$ cat src/rtl/cpu8_led_core_pkg.sv
// Shared types, opcode set and instruction decoder for the 8-bit LED-matrix CPU.
package cpu8_pkg;

    localparam int ADR_W = 11;

    typedef logic [2:0] reg_idx_t;
    typedef logic [7:0] word_t;

    typedef enum logic [3:0] {
        OP_MOV, OP_ADD, OP_SUB, OP_AND, OP_OR,
        OP_INC, OP_DEC, OP_NOT, OP_ROT,
        OP_JNC, OP_JMP, OP_MVI, OP_MVIH,
        OP_IN,  OP_NOP
    } op_t;

    function automatic op_t decode_op(input word_t i_ins);
        op_t w_op;
        casez (i_ins)
            8'b00??????: w_op = OP_MOV;
            8'b01000???: w_op = OP_ADD;
            8'b01001???: w_op = OP_SUB;
            8'b01010???: w_op = OP_AND;
            8'b01011???: w_op = OP_OR;
            8'b01100???: w_op = OP_INC;
            8'b01101???: w_op = OP_DEC;
            8'b01110???: w_op = OP_NOT;
            8'b01111???: w_op = OP_ROT;
            8'b1000????: w_op = OP_JNC;
            8'b1001????: w_op = OP_JMP;
            8'b1010????: w_op = OP_MVI;
            8'b1011????: w_op = OP_MVIH;
            8'b11000???: w_op = OP_IN;
            default:     w_op = OP_NOP;
        endcase
        return w_op;
    endfunction

endpackage

$ cat src/rtl/cpu8_led_core_if.sv
// Instruction fetch bus between the core (master) and the external BSRAM (slave).
interface cpu8_led_core_if #(parameter int ADR_W = 11);
    logic [ADR_W-1:0] adr;
    logic [15:0]      dout;

    modport master (output adr, input  dout);
    modport slave  (input  adr, output dout);
endinterface

$ cat src/rtl/cpu8_led_core_alu.sv
// Combinational ALU; carry_in passes through unchanged for ops that do not touch carry.
module cpu8_alu
    import cpu8_pkg::*;
(
    input  op_t   i_op,
    input  word_t i_a,
    input  word_t i_b,
    input  logic  i_carry,
    output word_t o_result,
    output logic  o_carry
);

    logic [8:0] w_wide;

    always_comb begin
        w_wide   = 9'd0;
        o_result = i_a;
        o_carry  = i_carry;
        unique case (i_op)
            OP_MOV: o_result = i_b;
            OP_ADD: begin
                w_wide   = {1'b0, i_a} + {1'b0, i_b};
                o_result = w_wide[7:0];
                o_carry  = w_wide[8];
            end
            // bit 8 of a 9-bit difference is the borrow
            OP_SUB: begin
                w_wide   = {1'b0, i_a} - {1'b0, i_b};
                o_result = w_wide[7:0];
                o_carry  = w_wide[8];
            end
            OP_AND: o_result = i_a & i_b;
            OP_OR:  o_result = i_a | i_b;
            OP_INC: begin
                w_wide   = {1'b0, i_a} + 9'd1;
                o_result = w_wide[7:0];
                o_carry  = w_wide[8];
            end
            OP_DEC: begin
                w_wide   = {1'b0, i_a} - 9'd1;
                o_result = w_wide[7:0];
                o_carry  = w_wide[8];
            end
            OP_NOT: o_result = ~i_a;
            OP_ROT: o_result = {i_a[6:0], i_a[7]};
            default: ;
        endcase
    end

endmodule

$ cat src/rtl/cpu8_led_core.sv
// Single-cycle 8-bit CPU: one instruction per clk edge, register file scanned onto an 8x8 LED matrix.
module cpu8_led_core #(
    parameter int ADR_W    = cpu8_pkg::ADR_W,
    parameter int NREG     = 8,
    parameter int SCAN_LSB = 13
) (
    input  logic        clk,
    input  logic        rst_n,
    input  logic [7:0]  btn,
    input  logic [23:0] counter,
    cpu8_led_core_if.master mem,
    output logic [3:0]  led,
    output logic [7:0]  col,
    output logic [7:0]  row
);

    import cpu8_pkg::*;

    logic [ADR_W-1:0] r_pc;
    word_t            r_regs [NREG];
    logic             r_carry;

    word_t    w_ins;
    op_t      w_op;
    reg_idx_t w_src;
    reg_idx_t w_dst;
    logic [3:0] w_imm;
    word_t    w_alu_a;
    word_t    w_alu_res;
    logic     w_alu_carry;
    logic [2:0] w_k;
    logic     w_unused_bits;

    assign w_ins  = mem.dout[7:0];
    assign w_op   = decode_op(w_ins);
    assign w_src  = w_ins[2:0];
    assign w_dst  = w_ins[5:3];
    assign w_imm  = w_ins[3:0];
    assign w_unused_bits = ^{mem.dout[15:8], counter};

    // single-register ops work on rrr; two-operand ops always accumulate into r0
    assign w_alu_a = (w_op inside {OP_INC, OP_DEC, OP_NOT, OP_ROT}) ? r_regs[w_src] : r_regs[0];

    cpu8_alu u_alu (
        .i_op     (w_op),
        .i_a      (w_alu_a),
        .i_b      (r_regs[w_src]),
        .i_carry  (r_carry),
        .o_result (w_alu_res),
        .o_carry  (w_alu_carry)
    );

    always_ff @(posedge clk or negedge rst_n) begin
        if (!rst_n) begin
            r_pc    <= '0;
            r_carry <= 1'b0;
            for (int i = 0; i < NREG; i++) r_regs[i] <= '0;
        end else begin
            r_pc    <= r_pc + ADR_W'(1);
            r_carry <= w_alu_carry;
            unique case (w_op)
                OP_MOV:                         r_regs[w_dst] <= w_alu_res;
                OP_ADD, OP_SUB, OP_AND, OP_OR:  r_regs[0]     <= w_alu_res;
                OP_INC, OP_DEC, OP_NOT, OP_ROT: r_regs[w_src] <= w_alu_res;
                OP_JNC: if (!r_carry) r_pc <= ADR_W'(w_imm);
                OP_JMP:  r_pc           <= ADR_W'(w_imm);
                OP_MVI:  r_regs[0]      <= {4'b0000, w_imm};
                OP_MVIH: r_regs[0][7:4] <= w_imm;
                OP_IN:   r_regs[w_src]  <= btn;
                default: ;
            endcase
        end
    end

    assign mem.adr = r_pc;
    assign led     = r_pc[3:0];

    assign w_k = counter[SCAN_LSB+2:SCAN_LSB];
    assign row = 8'b0000_0001 << w_k;
    assign col = ~r_regs[w_k];

endmodule

$ cat src/flat_wrapper.sv
// flat-port wrapper written by rule: the top's interface ports become plain ports
module cpu8_led_core_flat import cpu8_pkg::*;
#(
    parameter int ADR_W    = cpu8_pkg::ADR_W,
    parameter int NREG     = 8,
    parameter int SCAN_LSB = 13
)
  (clk, rst_n, btn, counter, led, col, row, mem_adr, mem_dout);
  cpu8_led_core_if #(.ADR_W(ADR_W)) mem_i ();
  input  logic clk;
  input  logic rst_n;
  input  logic [7:0] btn;
  input  logic [23:0] counter;
  output logic [3:0] led;
  output logic [7:0] col;
  output logic [7:0] row;
  output wire logic [$bits(mem_i.adr)-1:0] mem_adr;
  input wire logic [$bits(mem_i.dout)-1:0] mem_dout;
  assign mem_adr = mem_i.adr;
  assign mem_i.dout = mem_dout;
  cpu8_led_core #(.ADR_W(ADR_W), .NREG(NREG), .SCAN_LSB(SCAN_LSB)) u_core (.clk(clk), .rst_n(rst_n), .btn(btn), .counter(counter), .mem(mem_i), .led(led), .col(col), .row(row));
endmodule
$ cat config.mk
export PLATFORM = asap7
export DESIGN_NAME = cpu8_led_core_flat
export DESIGN_NICKNAME = d
export VERILOG_FILES = /design/src/rtl/cpu8_led_core_pkg.sv /design/src/rtl/cpu8_led_core_if.sv /design/src/rtl/cpu8_led_core_alu.sv /design/src/rtl/cpu8_led_core.sv /design/src/flat_wrapper.sv
export SDC_FILE = /design/constraint.sdc
export NUM_CORES = 1
export LEC_CHECK = 0
export BUFFER_PORTS_ARGS = -buffer_cell BUFx2_ASAP7_75t_R
export CAP_MARGIN = 20
export CORE_UTILIZATION = 65
export CORNER = TC
export CTS_BUF_LIST = BUFx8_ASAP7_75t_R
export CTS_CLUSTER_SIZE = 30
export DETAILED_ROUTE_END_ITERATION = 8
export GPL_ROUTABILITY_DRIVEN = 0
export PLACE_DENSITY = 0.95
export SETUP_SLACK_MARGIN = 5.0
export SLEW_MARGIN = 40
export SYNTH_ARGS = -nofsm -noshare
export SYNTH_HDL_FRONTEND = slang
export SYNTH_SLANG_ARGS = --single-unit
$ cat constraint.sdc
# times in ps, capacitances in fF
create_clock -name clk -period 920 [get_ports clk]
set_input_delay 184 -clock clk [delete_from_list [all_inputs] [get_ports clk]]
set_output_delay 184 -clock clk [all_outputs]
set_load 2 [all_outputs]
-- After elaboration in Yosys (flattened, before gate mapping)
Index checks and enable logic that the tools add are counted.
- register bits: 76
- input bits: 50
- output and inout bits: 31
- logic and storage cells: 88
- shifts and indexed selects: 1
- equal/unequal tests: 26
- $lt $le $gt $ge: 5
- reduce and logical (&&, ||, !) cells: 11
- bitwise operators: 7
- mux-type cells: 22
- add/subtract/negate cells: 5
- operators with widths (cell ; number):
    $bwmux W64 ; 3
    $pmux W56 S3 ; 1
    $pmux W8 S9 ; 1
    $mux W8 ; 7
    $pmux W4 S14 ; 1
    $bmux W8 S3 ; 2
    $demux W8 S3 ; 2
    $eq A4 B4 Y1 const B ; 10
    $eq A5 B4 Y1 const B ; 8
    $pmux W4 S6 ; 1
    $pmux W11 S2 ; 1
    $pmux W4 S5 ; 1
    $eq A4 B3 Y1 const B ; 4
    $not A8 Y8 ; 2
    $ge A4 B4 Y1 const B ; 3
    $not A3 Y4 ; 3
    $add A11 B1 Y11 const B ; 1
    $mux W11 ; 1
    $add A8 B1 Y9 const B ; 1
    $add A8 B8 Y9 ; 1
    $sub A8 B1 Y9 const B ; 1
    $sub A8 B8 Y9 ; 1
    $and A8 B8 Y8 ; 1
    $eq A4 B2 Y1 const B ; 2
    14 further kinds ; 18

-- Logic depth before layout (Yosys ltp)
Gate-level depths: netlist of run 1.
- word-level depth: 9
- gate-level depth with buffers: 15
- gate-level depth less buffers: 11

-- By module
A second synthesis of run 1 with hierarchy kept.
- cells, all modules: 912
- area, all modules: 112.266 sq um
- modules (own cells, without submodules) (module ; instances ; cells each ; area each (sq um) ; seq. area each (sq um)):
    cpu8_led_core ; 1 ; 661 ; 86.226 ; 28.810
    cpu8_alu ; 1 ; 251 ; 26.040 ; 0.000

-- Worst setup path after synthesis of run 1
No wires, ideal clock.
- path kind: input to register
- start point: in mem_dout[2]
- end point: reg u_core.r_regs[45] in the netlist's numbering
- data required time: 891.6 ps
- arrival: 586.0 ps
- slack: 305.6 ps
- setup time: 28.4 ps
- path buffers: 2
- stages on the path: 13
- cell sequence: BUFx6f > NOR2x1 > OA211x2 > AO21x1 > OR2x2 > BUFx2 > AO21x1 > AO22x1 > AO32x1 > XOR2x2 > AOI221x1 > OA33x2 > OAI22x1
- cells in the longest elaborated chain, start to end: 9
- RTL lines (what ; RTL line ; source):
    start: declaration ; flat_wrapper.sv:18 ; input wire logic [$bits(mem_i.dout)-1:0] mem_dout;
    $not A3 Y4 (implied by the code) * ; -- ;
    $bmux W8 S3 ; cpu8_led_core.sv:42, cpu8_led_core.sv:47 ;
    $mux W8 (implied by the code) (2 in a row) ; cpu8_led_core.sv:42, cpu8_led_core.sv:47 ;
    $mux W8 ; cpu8_led_core.sv:42 ; assign w_alu_a = (w_op inside {OP_INC, OP_DEC, OP_NOT, OP_ROT}) ? r_regs[w_src] : r_regs[0];
    $sub A8 B1 Y9 (tied with other cells) ; cpu8_led_core_alu.sv:40 ; w_wide = {1'b0, i_a} - 9'd1;
    $pmux W8 S9 ; cpu8_led_core_alu.sv:19 ; unique case (i_op)
    $bwmux W64 (on tied branches) ; cpu8_led_core.sv:64, cpu8_led_core.sv:62 ;
    $pmux W56 S3 * ; cpu8_led_core.sv:61 ; unique case (w_op)
    end signal: indexed assignment ; cpu8_led_core.sv:62 ; OP_MOV: r_regs[w_dst] <= w_alu_res;
    end signal: indexed assignment ; cpu8_led_core.sv:64 ; OP_INC, OP_DEC, OP_NOT, OP_ROT: r_regs[w_src] <= w_alu_res;
    end signal: indexed assignment ; cpu8_led_core.sv:69 ; OP_IN: r_regs[w_src] <= btn;
    end: declaration ; cpu8_led_core.sv:20 ; word_t r_regs [NREG];
Every way passes the cells marked *; elsewhere a longest branch is shown, timed or not. The select of a mux whose other input is x is not followed.
A chain may end at the register's enable or synchronous reset.

-- Final worst setup path of run 1
- start point: in mem_dout[0]
- end point: reg u_core.r_regs[29] in the netlist's numbering
Same word-level chain as after synthesis.

==> insert_results.sql, run 1 <==
INSERT INTO impl_metrics (metric_group, metric, value, unit) VALUES
('sta', 'grt_setup_unrepaired', 'false', ''),
('status', 'run_status', 'completed', ''),
('synthesis', 'syn-cell-area', '115', 'um^2'),
('synthesis', 'average_instance_area_after_synthesis', '0.120', 'um^2'),
('clock_tree', 'clkSlewWorstSetupHoldPaths', '18', 'ps'),
('floorplanning', 'chipHeight', '15.3', 'um'),
('detailed_routing', 'drt_pre_antenna_iters', '5', ''),
('pwr', 'cellPowerDensity', '3030', 'nW/um^2'),
('place', 'buffer_ports.inserted', '51', ''),
('place', 'dp_hpwl', '2250', 'um'),
('floorplanning', 'ios', '81', ''),
('pwr', 'ir_drop', '1.10', 'mV'),
('clock_tree', 'cts_htree_levels', '3', ''),
('sta', 'timing_worst_slew_pin_value', '174', 'ps'),
('pwr', 'seq_power_share', '0.280', ''),
('final_layout', 'num-nets-final', '1082', ''),
('min_path', 'min_path_cells', '1', ''),
('grt', 'grtUsagem4', '0.0554', ''),
('min_path', 'hold_path_class', 'reg -> reg', ''),
('grt', 'gr-usage-all-layers', '0.157', ''),
('sta', 'max_freq', '1.36', 'GHz'),
('critical_path', 'cp-end-kind', 'register', ''),
('critical_path', 'reg2regPathDepth', '11', ''),
('detailed_routing', 'ant_nets', '0', ''),
('sta', 'layout_min_cycle_time', '735', 'ps'),
('sta', 'whs', '61.1', 'ps'),
('final_layout', 'final_layout_size_suffix_gt1_frac', '0.292', ''),
('synthesis', 'synthDistinctLibCells', '45', ''),
('detailed_routing', 'detail_route.vias_per_cell', '9.35', ''),
('detailed_routing', 'total_number_of_vias', '10600', ''),
('pwr', 'share_clk_of_total_power', '0.219', ''),
('final_layout', 'syn2layout_area_growth', '6.72', '%'),
('synthesis', 'synthArstFlopShare', '1.00', ''),
('floorplanning', 'floorplan.initialDensity', '0.670', ''),
('grt', 'use_m2', '0.341', ''),
('sta', 'finalMaxSlewViolations', '0', ''),
('final_layout', 'antenna-diode-count', '0', ''),
('clock_tree', 'postCtsResizedCells', '0', ''),
('grt', 'first_pass_grt_wire_length', '4630', 'um'),
('clock_tree', 'clkLatencyLatePin', '57', 'ps'),
('synthesis', 'synth-seq-cells', '76', ''),
('sta', 'final-setup-viol-count', '0', ''),
('grt', 'grt_start_max_net_pins', '77', ''),
('grt', 'grt_util_m3', '0.332', ''),
('sta', 'slew_headroom', '0.457', ''),
('grt', 'first_global_vias', '9031', ''),
('floorplanning', 'placementRows', '48', ''),
('detailed_routing', 'drt_iter0_markers', '440', ''),
('clock_tree', 'cts.path.max_buffers', '2', ''),
('critical_path', 'critical_path_class', 'in -> reg', ''),
('pwr', 'switching_share', '0.419', ''),
('clock_tree', 'cts.root.buffer_cell', 'BUFx8_ASAP7_75t_R', ''),
('floorplanning', 'core_area', '171', 'um^2'),
('synthesis', 'synth_seq_area_share', '0.251', ''),
('pwr', 'p_leak', '89.8', 'nW'),
('clock_tree', 'post_cts_hold_buffer_count', '0', ''),
('clock_tree', 'cts_buffer_count', '9', ''),
('synthesis', 'ys.warnings.count', '1', ''),
('critical_path', 'critical_path.startpoint_type', 'primary input', ''),
('sta', 'post-route-period-util', '0.798', ''),
('critical_path', 'worst-endpoint-arrival', '769', 'ps'),
('critical_path', 'worstPathRequired', '955', 'ps'),
('clock_tree', 'postCtsSetupBuffers', '0', ''),
('critical_path', 'crit_path_max_fanout', '32', ''),
('sta', 'finalSetupTns', '0', 'ps'),
('sta', 'final_hold_viol_count', '0', ''),
('synthesis', 'synth_ff_type', 'DFFASRHQNx1_ASAP7_75t_R', ''),
('sta', 'finalClockSkew', '3.72', 'ps'),
('synthesis', 'synthCells', '961', ''),
('clock_tree', 'tritoncts_clock_tree', 'done', ''),
('grt', 'gr-max-usage-layer', 'M2', ''),
('floorplanning', 'die_w', '15.3', 'um'),
('pwr', 'p_comb_frac', '0.501', ''),
('detailed_routing', 'drcViolationCount', '0', ''),
('grt', 'overflow', '0', ''),
('detailed_routing', 'routed_wl', '3100', 'um'),
('detailed_routing', 'wire_per_inst', '2.73', 'um'),
('floorplanning', 'fp.dieArea', '234', 'um^2'),
('clock_tree', 'cts.sink_count', '76', ''),
('flow_run', 'cap_viol_max_count', '0', ''),
('pwr', 'switchingPower', '0.000156', 'W'),
('pwr', 'cellInternalPower', '0.000216', 'W');
-- power groups by stage --
stage / Combinational, W / Clock (W) / Sequential [W]
finish: 0.000186 / 0.0000812 / 0.000104
global route: 0.000191 / 0.0000834 / 0.000105
CTS: 0.000182 / 0.0000802 / 0.000104
detailed placement: 0.000181 / 0 / 0.000105
global placement: 0.000179 / 0 / 0.000105
floorplan: 0.000161 / 0 / 0.000100
-- synthesized netlist by cell type (4+ instances only) --
master / instances / share of area
AND4x1_ASAP7_75t_R: 9 / 0.0080
AND2x2_ASAP7_75t_R: 75 / 0.057
AOI21x1_ASAP7_75t_R: 4 / 0.0041
OR4x1_ASAP7_75t_R: 9 / 0.0080
AO22x1_ASAP7_75t_R: 42 / 0.048
BUFx2_ASAP7_75t_R: 61 / 0.039
OA211x2_ASAP7_75t_R: 16 / 0.016
OA31x2_ASAP7_75t_R: 6 / 0.011
OA21x2_ASAP7_75t_R: 38 / 0.034
AND3x1_ASAP7_75t_R: 51 / 0.039
NOR2x1_ASAP7_75t_R: 41 / 0.031
XNOR2x2_ASAP7_75t_R: 16 / 0.022
OAI22x1_ASAP7_75t_R: 9 / 0.011
BUFx3_ASAP7_75t_R: 6 / 0.0046
OA33x2_ASAP7_75t_R: 7 / 0.0089
DFFASRHQNx1_ASAP7_75t_R: 76 / 0.25
AO221x1_ASAP7_75t_R: 28 / 0.036
OAI21x1_ASAP7_75t_R: 13 / 0.013
OA222x2_ASAP7_75t_R: 8 / 0.012
NAND2x1_ASAP7_75t_R: 61 / 0.046
AO21x1_ASAP7_75t_R: 100 / 0.076
XOR2x2_ASAP7_75t_R: 11 / 0.015
OR2x2_ASAP7_75t_R: 28 / 0.021
AO32x1_ASAP7_75t_R: 57 / 0.058
OR3x1_ASAP7_75t_R: 38 / 0.029
INVx1_ASAP7_75t_R: 106 / 0.040
OA22x2_ASAP7_75t_R: 13 / 0.016
-- cell type report --
cell class                      count  area (um^2)
Tap cell                           96         2.80
Inverter                          106         4.64
Clock inverter                      7         1.14
Tie cell                           76         3.32
Clock buffer                        9         1.57
Fill cell                         816         48.8
Multi-Input combinational cell    706         75.7
Timing Repair Buffer               57         4.72
Sequential cell                    76         28.8
-- cell usage in the layout (no fill, tap or decap), types with 42 or more instances in the layout --
master and count:
AND2x2_ASAP7_75t_R 75, AND3x1_ASAP7_75t_R 51, AO21x1_ASAP7_75t_R 100, AO22x1_ASAP7_75t_R 42, AO32x1_ASAP7_75t_R 57, BUFx2_ASAP7_75t_R 51, DFFASRHQNx1_ASAP7_75t_R 76, INVx1_ASAP7_75t_R 106
NAND2x1_ASAP7_75t_R 61, TIEHIx1_ASAP7_75t_R 76
-- critical path, stage by stage --
cell,delay (ps)
BUFx2_ASAP7_75t_R,67
INVx1_ASAP7_75t_R,84
AND2x2_ASAP7_75t_R,60
AO221x1_ASAP7_75t_R,51
OA31x2_ASAP7_75t_R,42
OR5x1_ASAP7_75t_R,61
XNOR2x2_ASAP7_75t_R,34
AO32x1_ASAP7_75t_R,24
OR3x1_ASAP7_75t_R,19
AOI221x1_ASAP7_75t_R,49
OA33x2_ASAP7_75t_R,61
OAI22x1_ASAP7_75t_R,16
-- metrics by stage --
| stage | total power, W | utilization | cell area (um^2) | setup WS [ps] | std cells |
|---|---|---|---|---|---|
| floorplan | 0.000262 | - | 118 | 306 | 1036 |
| global placement | 0.000284 | 0.696 | 119 | 162 | 1115 |
| detailed placement | 0.000286 | 0.696 | 119 | 158 | 1115 |
| CTS | 0.000366 | 0.712 | 122 | 217 | 1131 |
| global route | 0.000379 | 0.715 | 123 | 196 | 1133 |
| finish | 0.000371 | 0.715 | 123 | 185 | 1133 |
-- final timing paths --
path | from | endpoint | slack, ps
max | mem_dout[0] | u_core.r_regs[29] | 185
min | u_core.r_regs[5] | u_core.r_regs[5] | 61
max reg2reg | u_core.r_regs[57] | u_core.r_regs[29] | 372
min reg2reg | u_core.r_regs[5] | u_core.r_regs[5] | 61
max in group asynchronous | rst_n | u_core.r_regs[43] | 705
min in group asynchronous | rst_n | u_core.r_regs[17] | 147
-- registers in the layout (all words and copies together), names as in the netlist --
| name | count |
|---|---|
| u_core.mem.adr | 11 |
| u_core.r_carry | 1 |
| u_core.r_regs | 64 |
-- kinds of logic (layout without fill, tap and decap cells) --
| kind of cell | count (synthesis) | after routing | share of synthesized area |
|---|---|---|---|
| compound gates | 355 | 355 | 0.367 |
| xor+xnor | 28 | 28 | 0.0392 |
| fa+ha+maj | 3 | 3 | 0.00343 |
| buf+inv | 178 | 179 | 0.0907 |
| flops | 76 | 76 | 0.251 |
| other cells | 1 | 76 | 0.000381 |
| simple gates | 320 | 320 | 0.249 |
-- layer usage --
metal / vias up / wire length (um)
M1: 3599 / -
M2: 5305 / 798
M3: 1460 / 1510
M4: 216 / 647
M5: 11 / 130
M6: 0 / 8
M7: - / 0
(Power assumes the default switching activity.)
==> run 2: changes to the inputs <==
--- a/config.mk
+++ b/config.mk
@@ -5,9 +5,10 @@
 export SDC_FILE = /design/constraint.sdc
 export NUM_CORES = 1
 export LEC_CHECK = 0
+export ABC_AREA = 1
 export BUFFER_PORTS_ARGS = -buffer_cell BUFx2_ASAP7_75t_R
 export CAP_MARGIN = 20
-export CORE_UTILIZATION = 65
+export CORE_UTILIZATION = 63
 export CORNER = TC
 export CTS_BUF_LIST = BUFx8_ASAP7_75t_R
 export CTS_CLUSTER_SIZE = 30
==> constraint.sdc (replaced) <==
# times in ps, capacitances in fF
create_clock -name clk -period 680 [get_ports clk]
set_input_delay 136 -clock clk [delete_from_list [all_inputs] [get_ports clk]]
set_output_delay 136 -clock clk [all_outputs]
set_load 2 [all_outputs]
==> run 2 against run 1 <==
Net effect:
- area after synthesis up 14%
- final area grew 14%
- clock skew rose by 0.082 ps
- core utilization fell by 3.7 points
- sequential power grew 84%
- power is 79% higher
- global-route usage is essentially flat
- clock power rose by 33%
- count of clock-buffer cells in the layout rose by 1
==> insert_results.sql, run 2 <==
INSERT INTO impl_metrics (metric_group, metric, value, unit) VALUES
('status', 'run_status', 'completed', ''),
('detailed_routing', 'drt_iter0_markers', '283', ''),
('detailed_routing', 'drcViolationCount', '0', ''),
('clock_tree', 'cts.path.max_buffers', '2', ''),
('sta', 'max_freq', '1.73', 'GHz'),
('synthesis', 'synth-seq-cells', '76', ''),
('grt', 'first_pass_grt_wire_length', '5200', 'um'),
('sta', 'finalMaxSlewViolations', '0', ''),
('floorplanning', 'ios', '81', ''),
('clock_tree', 'cts_buffer_count', '9', ''),
('critical_path', 'reg2reg_to', 'u_core.r_regs[46]', ''),
('floorplanning', 'fp.dieArea', '269', 'um^2'),
('synthesis', 'syn-cell-area', '131', 'um^2'),
('synthesis', 'synthArstFlopShare', '1.00', ''),
('critical_path', 'critical_path.cell_chain', 'BUFx2, INVx2, AND3x1, BUFx3, NOR2x1, INVx1, NAND3x1, NAND2x1, NOR2x2, AOI21x1, NAND3x1, AOI21x1, NOR3x1, AOI21x1, NAND2x1, AOI21x1', ''),
('critical_path', 'cp_num_buf_inv', '4', ''),
('synthesis', 'post-synth-top-area-fraction', '0.220', ''),
('final_layout', 'post-route-cell-area', '139', 'um^2'),
('final_layout', 'num-nets-final', '1304', ''),
('final_layout', 'syn2layout_area_growth', '6.47', '%'),
('sta', 'timing_worst_slew_pin_value', '176', 'ps'),
('final_layout', 'largest_register_ffs', '64', ''),
('sta', 'slew_headroom', '0.450', ''),
('critical_path', 'worstPathRequired', '716', 'ps'),
('critical_path', 'most_prevalent_standard_cell_on_the_critical_path', 'AOI21x1_ASAP7_75t_R', ''),
('final_layout', 'final_core_utilization', '0.678', ''),
('min_path', 'hold_path_class', 'reg -> reg', ''),
('sta', 'final-setup-viol-count', '0', ''),
('sta', 'finalSetupTns', '0', 'ps'),
('pwr', 'ir_drop', '1.90', 'mV'),
('place', 'dp_hpwl', '2610', 'um'),
('critical_path', 'cpPeakStageDelay', '86', 'ps'),
('final_layout', 'layout_commonest_cell', 'INVx1_ASAP7_75t_R', ''),
('sta', 'post-route-period-util', '0.848', ''),
('clock_tree', 'cts.root.buffer_cell', 'BUFx8_ASAP7_75t_R', ''),
('detailed_routing', 'total_number_of_vias', '11200', ''),
('detailed_routing', 'ant_nets', '0', ''),
('clock_tree', 'clkSlewWorstSetupHoldPaths', '17', 'ps'),
('floorplanning', 'core_area', '206', 'um^2'),
('floorplanning', 'placementRows', '53', ''),
('final_layout', 'nFillCells', '979', ''),
('sta', 'grt_setup_unrepaired', 'false', ''),
('place', 'placement.cell_area', '137', 'um^2'),
('detailed_routing', 'routed_wl', '3490', 'um'),
('final_layout', 'antenna-diode-count', '0', ''),
('final_layout', 'non_filler_cells_final', '1365', ''),
('sta', 'final_hold_viol_count', '0', ''),
('final_layout', 'multi_input_area', '89.6', 'um^2'),
('min_path', 'hold-path-endpoint', 'u_core.r_regs[41]', ''),
('place', 'dp_worst_setup_slack', '47.2', 'ps'),
('critical_path', 'cpLargestDelayFamily', 'simple AND/OR/NAND/NOR gates', ''),
('critical_path', 'cp-end-kind', 'register', ''),
('clock_tree', 'tritoncts_clock_tree', 'done', ''),
('synthesis', 'synth_ff_type', 'DFFASRHQNx1_ASAP7_75t_R', ''),
('detailed_routing', 'wire_per_inst', '2.55', 'um'),
('grt', 'gr-usage-all-layers', '0.157', ''),
('synthesis', 'average_instance_area_after_synthesis', '0.113', 'um^2'),
('detailed_routing', 'detail_route.vias_per_cell', '8.23', ''),
('clock_tree', 'postCtsSetupBuffers', '0', ''),
('grt', 'first_global_vias', '9821', ''),
('place', 'buffer_ports.inserted', '51', ''),
('clock_tree', 'post_cts_hold_buffer_count', '0', ''),
('synthesis', 'ys.warnings.count', '1', ''),
('clock_tree', 'postCtsResizedCells', '0', ''),
('critical_path', 'timing.reg2reg.setup_slack', '178', 'ps'),
('sta', 'post-route-worst-setup-slack', '103', 'ps'),
('critical_path', 'critical_path.startpoint_type', 'primary input', ''),
('pwr', 'cellPowerDensity', '4760', 'nW/um^2'),
('synthesis', 'synth.top_cells.by_area', 'DFFASRHQNx1_ASAP7_75t_R, NAND2x1_ASAP7_75t_R, AOI21x1_ASAP7_75t_R', ''),
('detailed_routing', 'drt_pre_antenna_iters', '4', ''),
('final_layout', 'final-seq-area', '28.8', 'um^2'),
('critical_path', 'critical_path_class', 'in -> reg', ''),
('clock_tree', 'cts.sink_count', '76', ''),
('critical_path', 'timing.critical_path.slowest_stage_cell', 'AND3x1_ASAP7_75t_R', ''),
('flow_run', 'cap_viol_max_count', '0', ''),
('critical_path', 'rr_startpoint', 'u_core.r_regs[62]', ''),
('final_layout', 'most-common-layout-cells', 'INVx1_ASAP7_75t_R, NAND2x1_ASAP7_75t_R, OA21x2_ASAP7_75t_R', ''),
('synthesis', 'post-synth-top-count-cell', 'INVx1_ASAP7_75t_R', ''),
('final_layout', 'registers.top_by_ff_count', 'u_core.r_regs', ''),
('synthesis', 'synthCells', '1155', ''),
('sta', 'layout_min_cycle_time', '577', 'ps'),
('critical_path', 'worst-endpoint-arrival', '613', 'ps'),
('clock_tree', 'cts_htree_levels', '3', ''),
('floorplanning', 'chipHeight', '16.4', 'um'),
('critical_path', 'crit_path_max_fanout', '14', ''),
('pwr', 'p_leak', '99.3', 'nW'),
('synthesis', 'yosys.area.top_type', 'DFFASRHQNx1_ASAP7_75t_R', ''),
('synthesis', 'synth.cells.most_frequent', 'INVx1_ASAP7_75t_R, NAND2x1_ASAP7_75t_R, OA21x2_ASAP7_75t_R', ''),
('floorplanning', 'die_w', '16.4', 'um'),
('synthesis', 'synth_seq_area_share', '0.220', ''),
('synthesis', 'synthDistinctLibCells', '41', ''),
('critical_path', 'reg2regPathDepth', '15', ''),
('sta', 'finalClockSkew', '3.80', 'ps'),
('min_path', 'min_path_cells', '1', ''),
('final_layout', 'final_layout_size_suffix_gt1_frac', '0.261', ''),
('clock_tree', 'clkLatencyLatePin', '56', 'ps'),
('grt', 'overflow', '0', ''),
('min_path', 'holdCritStartpoint', 'u_core.r_regs[41]', ''),
('grt', 'grt_start_max_net_pins', '42', ''),
('floorplanning', 'floorplan.initialDensity', '0.637', ''),
('place', 'number_of_placed_cells_counting_well_taps', '1349', '');
[run 2: cell types whose count changed in the layout (fill, tap and decap cells not counted), sizes merged, moves of 23 or more]
cell,change
AO21,-24
AO22,-30
AO32,-43
AOI21,+100
INV,+57
NAND2,+87
NOR2,+74
OA21,+71
OAI21,+40
OR2,-23
OR3,-23
[run 2: how the worst max path moves through the flow]
stage                start                 to  slack [ps]  cells past startpoint
2_1_floorplan  mem_dout[1]  u_core.r_regs[13]         177                     16
3_3_place_gp   mem_dout[7]  u_core.r_regs[14]          58                     16
3_5_place_dp   mem_dout[7]  u_core.r_regs[22]          47                     16
4_1_cts        mem_dout[7]  u_core.r_regs[14]         111                     16
5_1_grt        mem_dout[7]  u_core.r_regs[22]          91                     15
6_report       mem_dout[7]  u_core.r_regs[46]         103                     16
[run 2: final cells by class]
type                    instances  share of cell area
well taps                     106              0.0222
flip-flops and latches         76               0.207
clock inverters                 6             0.00335
multi-input cells             864               0.643
repair buffers                 65              0.0359
inverters                     162              0.0526
clock buffers                  10              0.0126
tie cells                      76              0.0238
[run 2: cell families (layout without fill, tap and decap cells)]
kind of cell,count (synthesis),in the layout,synth area share
AOI/OAI and AO/OA,426,426,0.364
xor gates and xnor gates,7,7,0.00857
other,1,76,0.000334
DFF,76,76,0.220
and+or+nand+nor,431,431,0.312
buffers and inverters,214,243,0.0951
[run 2: per-layer routing]
layer / GRT usage / vias to the layer above / wire [um]
M7: 0 / - / 0
M6: 0 / 0 / 6
M5: 0.0476 / 6 / 158
M4: 0.0449 / 163 / 636
M3: 0.331 / 1229 / 1740
M2: 0.341 / 5835 / 943
M1: - / 3996 / -
[run 2: through the flow]
step | total power [W] | hold slack [ps]
floorplan | 0.000497 | 63.5
global placement | 0.000544 | 68.4
detailed placement | 0.000552 | 68.6
CTS | 0.000658 | 68.2
global route | 0.000681 | 70.2
finish | 0.000664 | 69.2
[run 2: where the power goes]
group          internal, W  switching [W]
Clock            0.0000535      0.0000544
Combinational     0.000144       0.000220
Sequential        0.000153      0.0000380
[run 2: worst reg2reg max path, stage by stage, from the launching register on]
cell                     delay (ps)
DFFASRHQNx1_ASAP7_75t_R          79
INVx1_ASAP7_75t_R                33
NAND2x1_ASAP7_75t_R              21
AO21x1_ASAP7_75t_R               24
AOI21x1_ASAP7_75t_R              23
NOR2x2_ASAP7_75t_R               30
NOR2x2_ASAP7_75t_R               28
NOR2x1_ASAP7_75t_R               33
INVx1_ASAP7_75t_R                26
NAND3x1_ASAP7_75t_R              32
NAND2x1_ASAP7_75t_R              15
OAI21x1_ASAP7_75t_R              17
NOR3x1_ASAP7_75t_R               17
AOI21x1_ASAP7_75t_R              63
NAND2x1_ASAP7_75t_R              26
AOI21x1_ASAP7_75t_R              17
==> run 3: changes to the inputs <==
--- a/config.mk
+++ b/config.mk
@@ -5,16 +5,16 @@
 export SDC_FILE = /design/constraint.sdc
 export NUM_CORES = 1
 export LEC_CHECK = 0
-export ABC_AREA = 1
+export ABC_AREA = 0
 export BUFFER_PORTS_ARGS = -buffer_cell BUFx2_ASAP7_75t_R
 export CAP_MARGIN = 20
-export CORE_UTILIZATION = 63
+export CORE_UTILIZATION = 56
 export CORNER = TC
 export CTS_BUF_LIST = BUFx8_ASAP7_75t_R
 export CTS_CLUSTER_SIZE = 30
 export DETAILED_ROUTE_END_ITERATION = 8
 export GPL_ROUTABILITY_DRIVEN = 0
-export PLACE_DENSITY = 0.95
+export PLACE_DENSITY = 0.91
 export SETUP_SLACK_MARGIN = 5.0
 export SLEW_MARGIN = 40
 export SYNTH_ARGS = -nofsm -noshare
==> constraint.sdc (replaced) <==
# times in ps, capacitances in fF
create_clock -name clk -period 500 [get_ports clk]
set_input_delay 100 -clock clk [delete_from_list [all_inputs] [get_ports clk]]
set_output_delay 100 -clock clk [all_outputs]
set_load 2 [all_outputs]
==> run 3 against run 2 <==
Net effect:
- cell count fell by 6.8%
- sequential share of layout area rose by 0.66 points
- die area fell by 1.1%
- final area fell by 3.1%
- combinational power rose by 10%
- count of clock-buffer cells in the layout fell by 1
- critical path depth fell by 1
- sequential power barely moved
- routed wire length fell by 3.8%
- via count fell by 0.21%
- global-route usage fell by 1.1 points
- highest routed layer unchanged
==> insert_results.sql, run 3 (synthesis gave the netlist of run 1 again) <==
INSERT INTO impl_metrics (metric_group, metric, value, unit) VALUES
('sta', 'whs', '58.2', 'ps'),
('pwr', 'cellInternalPower', '0.000437', 'W'),
('floorplanning', 'floorplan.initialDensity', '0.574', ''),
('final_layout', 'num-nets-final', '1213', ''),
('sta', 'layout_min_cycle_time', '494', 'ps'),
('min_path', 'hold_path_class', 'in -> async', ''),
('place', 'dp_hpwl', '2550', 'um'),
('clock_tree', 'cts.path.max_buffers', '2', ''),
('critical_path', 'crit_path_max_fanout', '8', ''),
('final_layout', 'largest_register_ffs', '64', ''),
('critical_path', 'critical_path_class', 'in -> reg', ''),
('final_layout', 'registers.top_by_ff_count', 'u_core.r_regs', ''),
('detailed_routing', 'detail_route.vias_per_cell', '8.81', ''),
('grt', 'first_global_vias', '9472', ''),
('sta', 'final_hold_viol_count', '0', ''),
('critical_path', 'critical_path.startpoint_type', 'primary input', ''),
('clock_tree', 'cts.root.buffer_cell', 'BUFx8_ASAP7_75t_R', ''),
('place', 'placement.cell_area', '131', 'um^2'),
('sta', 'max_freq', '2.02', 'GHz'),
('detailed_routing', 'drcViolationCount', '0', ''),
('sta', 'final-setup-viol-count', '0', ''),
('floorplanning', 'die_w', '16.3', 'um'),
('final_layout', 'most-common-layout-cells', 'BUFx3_ASAP7_75t_R, INVx1_ASAP7_75t_R, AO21x1_ASAP7_75t_R', ''),
('clock_tree', 'cts_buffer_count', '9', ''),
('floorplanning', 'chipHeight', '16.3', 'um'),
('grt', 'gr-usage-all-layers', '0.146', ''),
('status', 'run_status', 'completed', ''),
('detailed_routing', 'routed_wl', '3360', 'um'),
('sta', 'post-route-period-util', '0.988', ''),
('critical_path', 'worstPathRequired', '532', 'ps'),
('pwr', 'p_leak', '108', 'nW'),
('sta', 'grt_setup_unrepaired', 'false', ''),
('place', 'number_of_placed_cells_counting_well_taps', '1246', ''),
('final_layout', 'post-route-cell-area', '135', 'um^2'),
('critical_path', 'cp-end-kind', 'register', ''),
('clock_tree', 'cts.sink_count', '76', ''),
('pwr', 'switchingPower', '0.000294', 'W'),
('clock_tree', 'tritoncts_clock_tree', 'done', ''),
('grt', 'grt_start_max_net_pins', '77', ''),
('grt', 'first_pass_grt_wire_length', '4940', 'um'),
('final_layout', 'syn2layout_area_growth', '17.5', '%'),
('pwr', 'ir_drop', '2.54', 'mV'),
('floorplanning', 'core_area', '200', 'um^2'),
('detailed_routing', 'drt_iter0_markers', '458', ''),
('clock_tree', 'clkLatencyLatePin', '56', 'ps'),
('floorplanning', 'placementRows', '52', ''),
('sta', 'finalClockSkew', '3.53', 'ps'),
('floorplanning', 'ios', '81', ''),
('detailed_routing', 'wire_per_inst', '2.64', 'um'),
('final_layout', 'nFillCells', '918', ''),
('detailed_routing', 'ant_nets', '0', ''),
('grt', 'overflow', '0', ''),
('clock_tree', 'cts_htree_levels', '3', ''),
('pwr', 'switching_share', '0.402', ''),
('final_layout', 'final_layout_size_suffix_gt1_frac', '0.383', ''),
('final_layout', 'antenna-diode-count', '0', ''),
('detailed_routing', 'total_number_of_vias', '11200', ''),
('clock_tree', 'clkSlewWorstSetupHoldPaths', '18', 'ps'),
('pwr', 'share_clk_of_total_power', '0.190', ''),
('sta', 'timing_worst_slew_pin_value', '122', 'ps'),
('final_layout', 'non_filler_cells_final', '1272', ''),
('sta', 'slew_headroom', '0.620', ''),
('detailed_routing', 'drt_pre_antenna_iters', '4', ''),
('critical_path', 'worst-endpoint-arrival', '526', 'ps'),
('flow_run', 'cap_viol_max_count', '0', ''),
('floorplanning', 'fp.dieArea', '267', 'um^2'),
('pwr', 'seq_power_share', '0.258', ''),
('pwr', 'cellPowerDensity', '5410', 'nW/um^2'),
('sta', 'finalMaxSlewViolations', '0', ''),
('final_layout', 'layout_commonest_cell', 'BUFx3_ASAP7_75t_R', ''),
('place', 'buffer_ports.inserted', '51', ''),
('pwr', 'p_comb_frac', '0.552', '');
[run 3: worst max-delay path: stages]
cell and delay (ps):
BUFx2_ASAP7_75t_R 25, BUFx4f_ASAP7_75t_R 27, NOR2x2_ASAP7_75t_R 12, BUFx3_ASAP7_75t_R 20, AND3x1_ASAP7_75t_R 17, AO221x2_ASAP7_75t_R 45
OA31x2_ASAP7_75t_R 32, OR5x1_ASAP7_75t_R 60, XNOR2x2_ASAP7_75t_R 35, AO32x1_ASAP7_75t_R 25, OR3x1_ASAP7_75t_R 20, AOI221x1_ASAP7_75t_R 17
BUFx6f_ASAP7_75t_R 28, OA33x2_ASAP7_75t_R 39, OAI22x1_ASAP7_75t_R 17
[run 3: power groups by stage]
stage	registers, W	clock network (W)	logic, W
after floorplan	0.000185	0	0.000299
after global placement	0.000190	0	0.000383
after detailed placement	0.000191	0	0.000389
after CTS	0.000188	0.000137	0.000391
after global routing	0.000190	0.000143	0.000414
final	0.000189	0.000138	0.000403
[run 3: metal layers]
metal / GRT usage / wire [um]
M2: 0.319 / 867
M3: 0.302 / 1660
M4: 0.0440 / 666
M5: 0.0385 / 131
M6: 0.00715 / 27
M7: 0 / 0
[run 3: final cells by class]
cell class | instances | area (um^2) | share of cell area
Multi-Input combinational cell | 706 | 76.3 | 0.565
Inverter | 106 | 4.65 | 0.0344
Tap cell | 104 | 3.03 | 0.0224
Timing Repair Buffer | 188 | 16.9 | 0.125
Clock buffer | 9 | 1.57 | 0.0117
Tie cell | 76 | 3.32 | 0.0246
Sequential cell | 76 | 28.8 | 0.213
Clock inverter | 7 | 0.525 | 0.00389
[run 3: what timing repair did]
item,in CTS,in global routing
gates resized for setup,0,10
hold endpoints to repair,0,0
hold buffers,0,0
setup buffers,0,7
setup endpoints to repair,0,11
[run 3: final timing paths]
path	from	endpoint	slack (ps)	depth (start not counted)
worst max register to register	u_core.r_regs[57]	u_core.r_regs[53]	28	12
worst min register to register	u_core.r_regs[45]	u_core.r_regs[45]	62	1
min in group clk	u_core.r_regs[45]	u_core.r_regs[45]	62	1
worst min-delay path	rst_n	u_core.r_regs[33]	58	2
worst max-delay path	mem_dout[1]	u_core.r_regs[53]	6	15
max in group asynchronous	rst_n	u_core.r_regs[31]	352	4
[run 3: per-stage QoR]
stage | worst slack [ps] | total power, W | setup TNS, ps | utilization
3_5_place_dp | -47.3 | 0.000580 | -1719 | 0.656
6_report | 6.07 | 0.000730 | 0 | 0.675
4_1_cts | 7.74 | 0.000716 | 0 | 0.667
5_1_grt | 5.00 | 0.000746 | 0 | 0.675
3_3_place_gp | -46.5 | 0.000573 | -1560 | 0.656
2_1_floorplan | -7.23 | 0.000484 | -53.0 | -
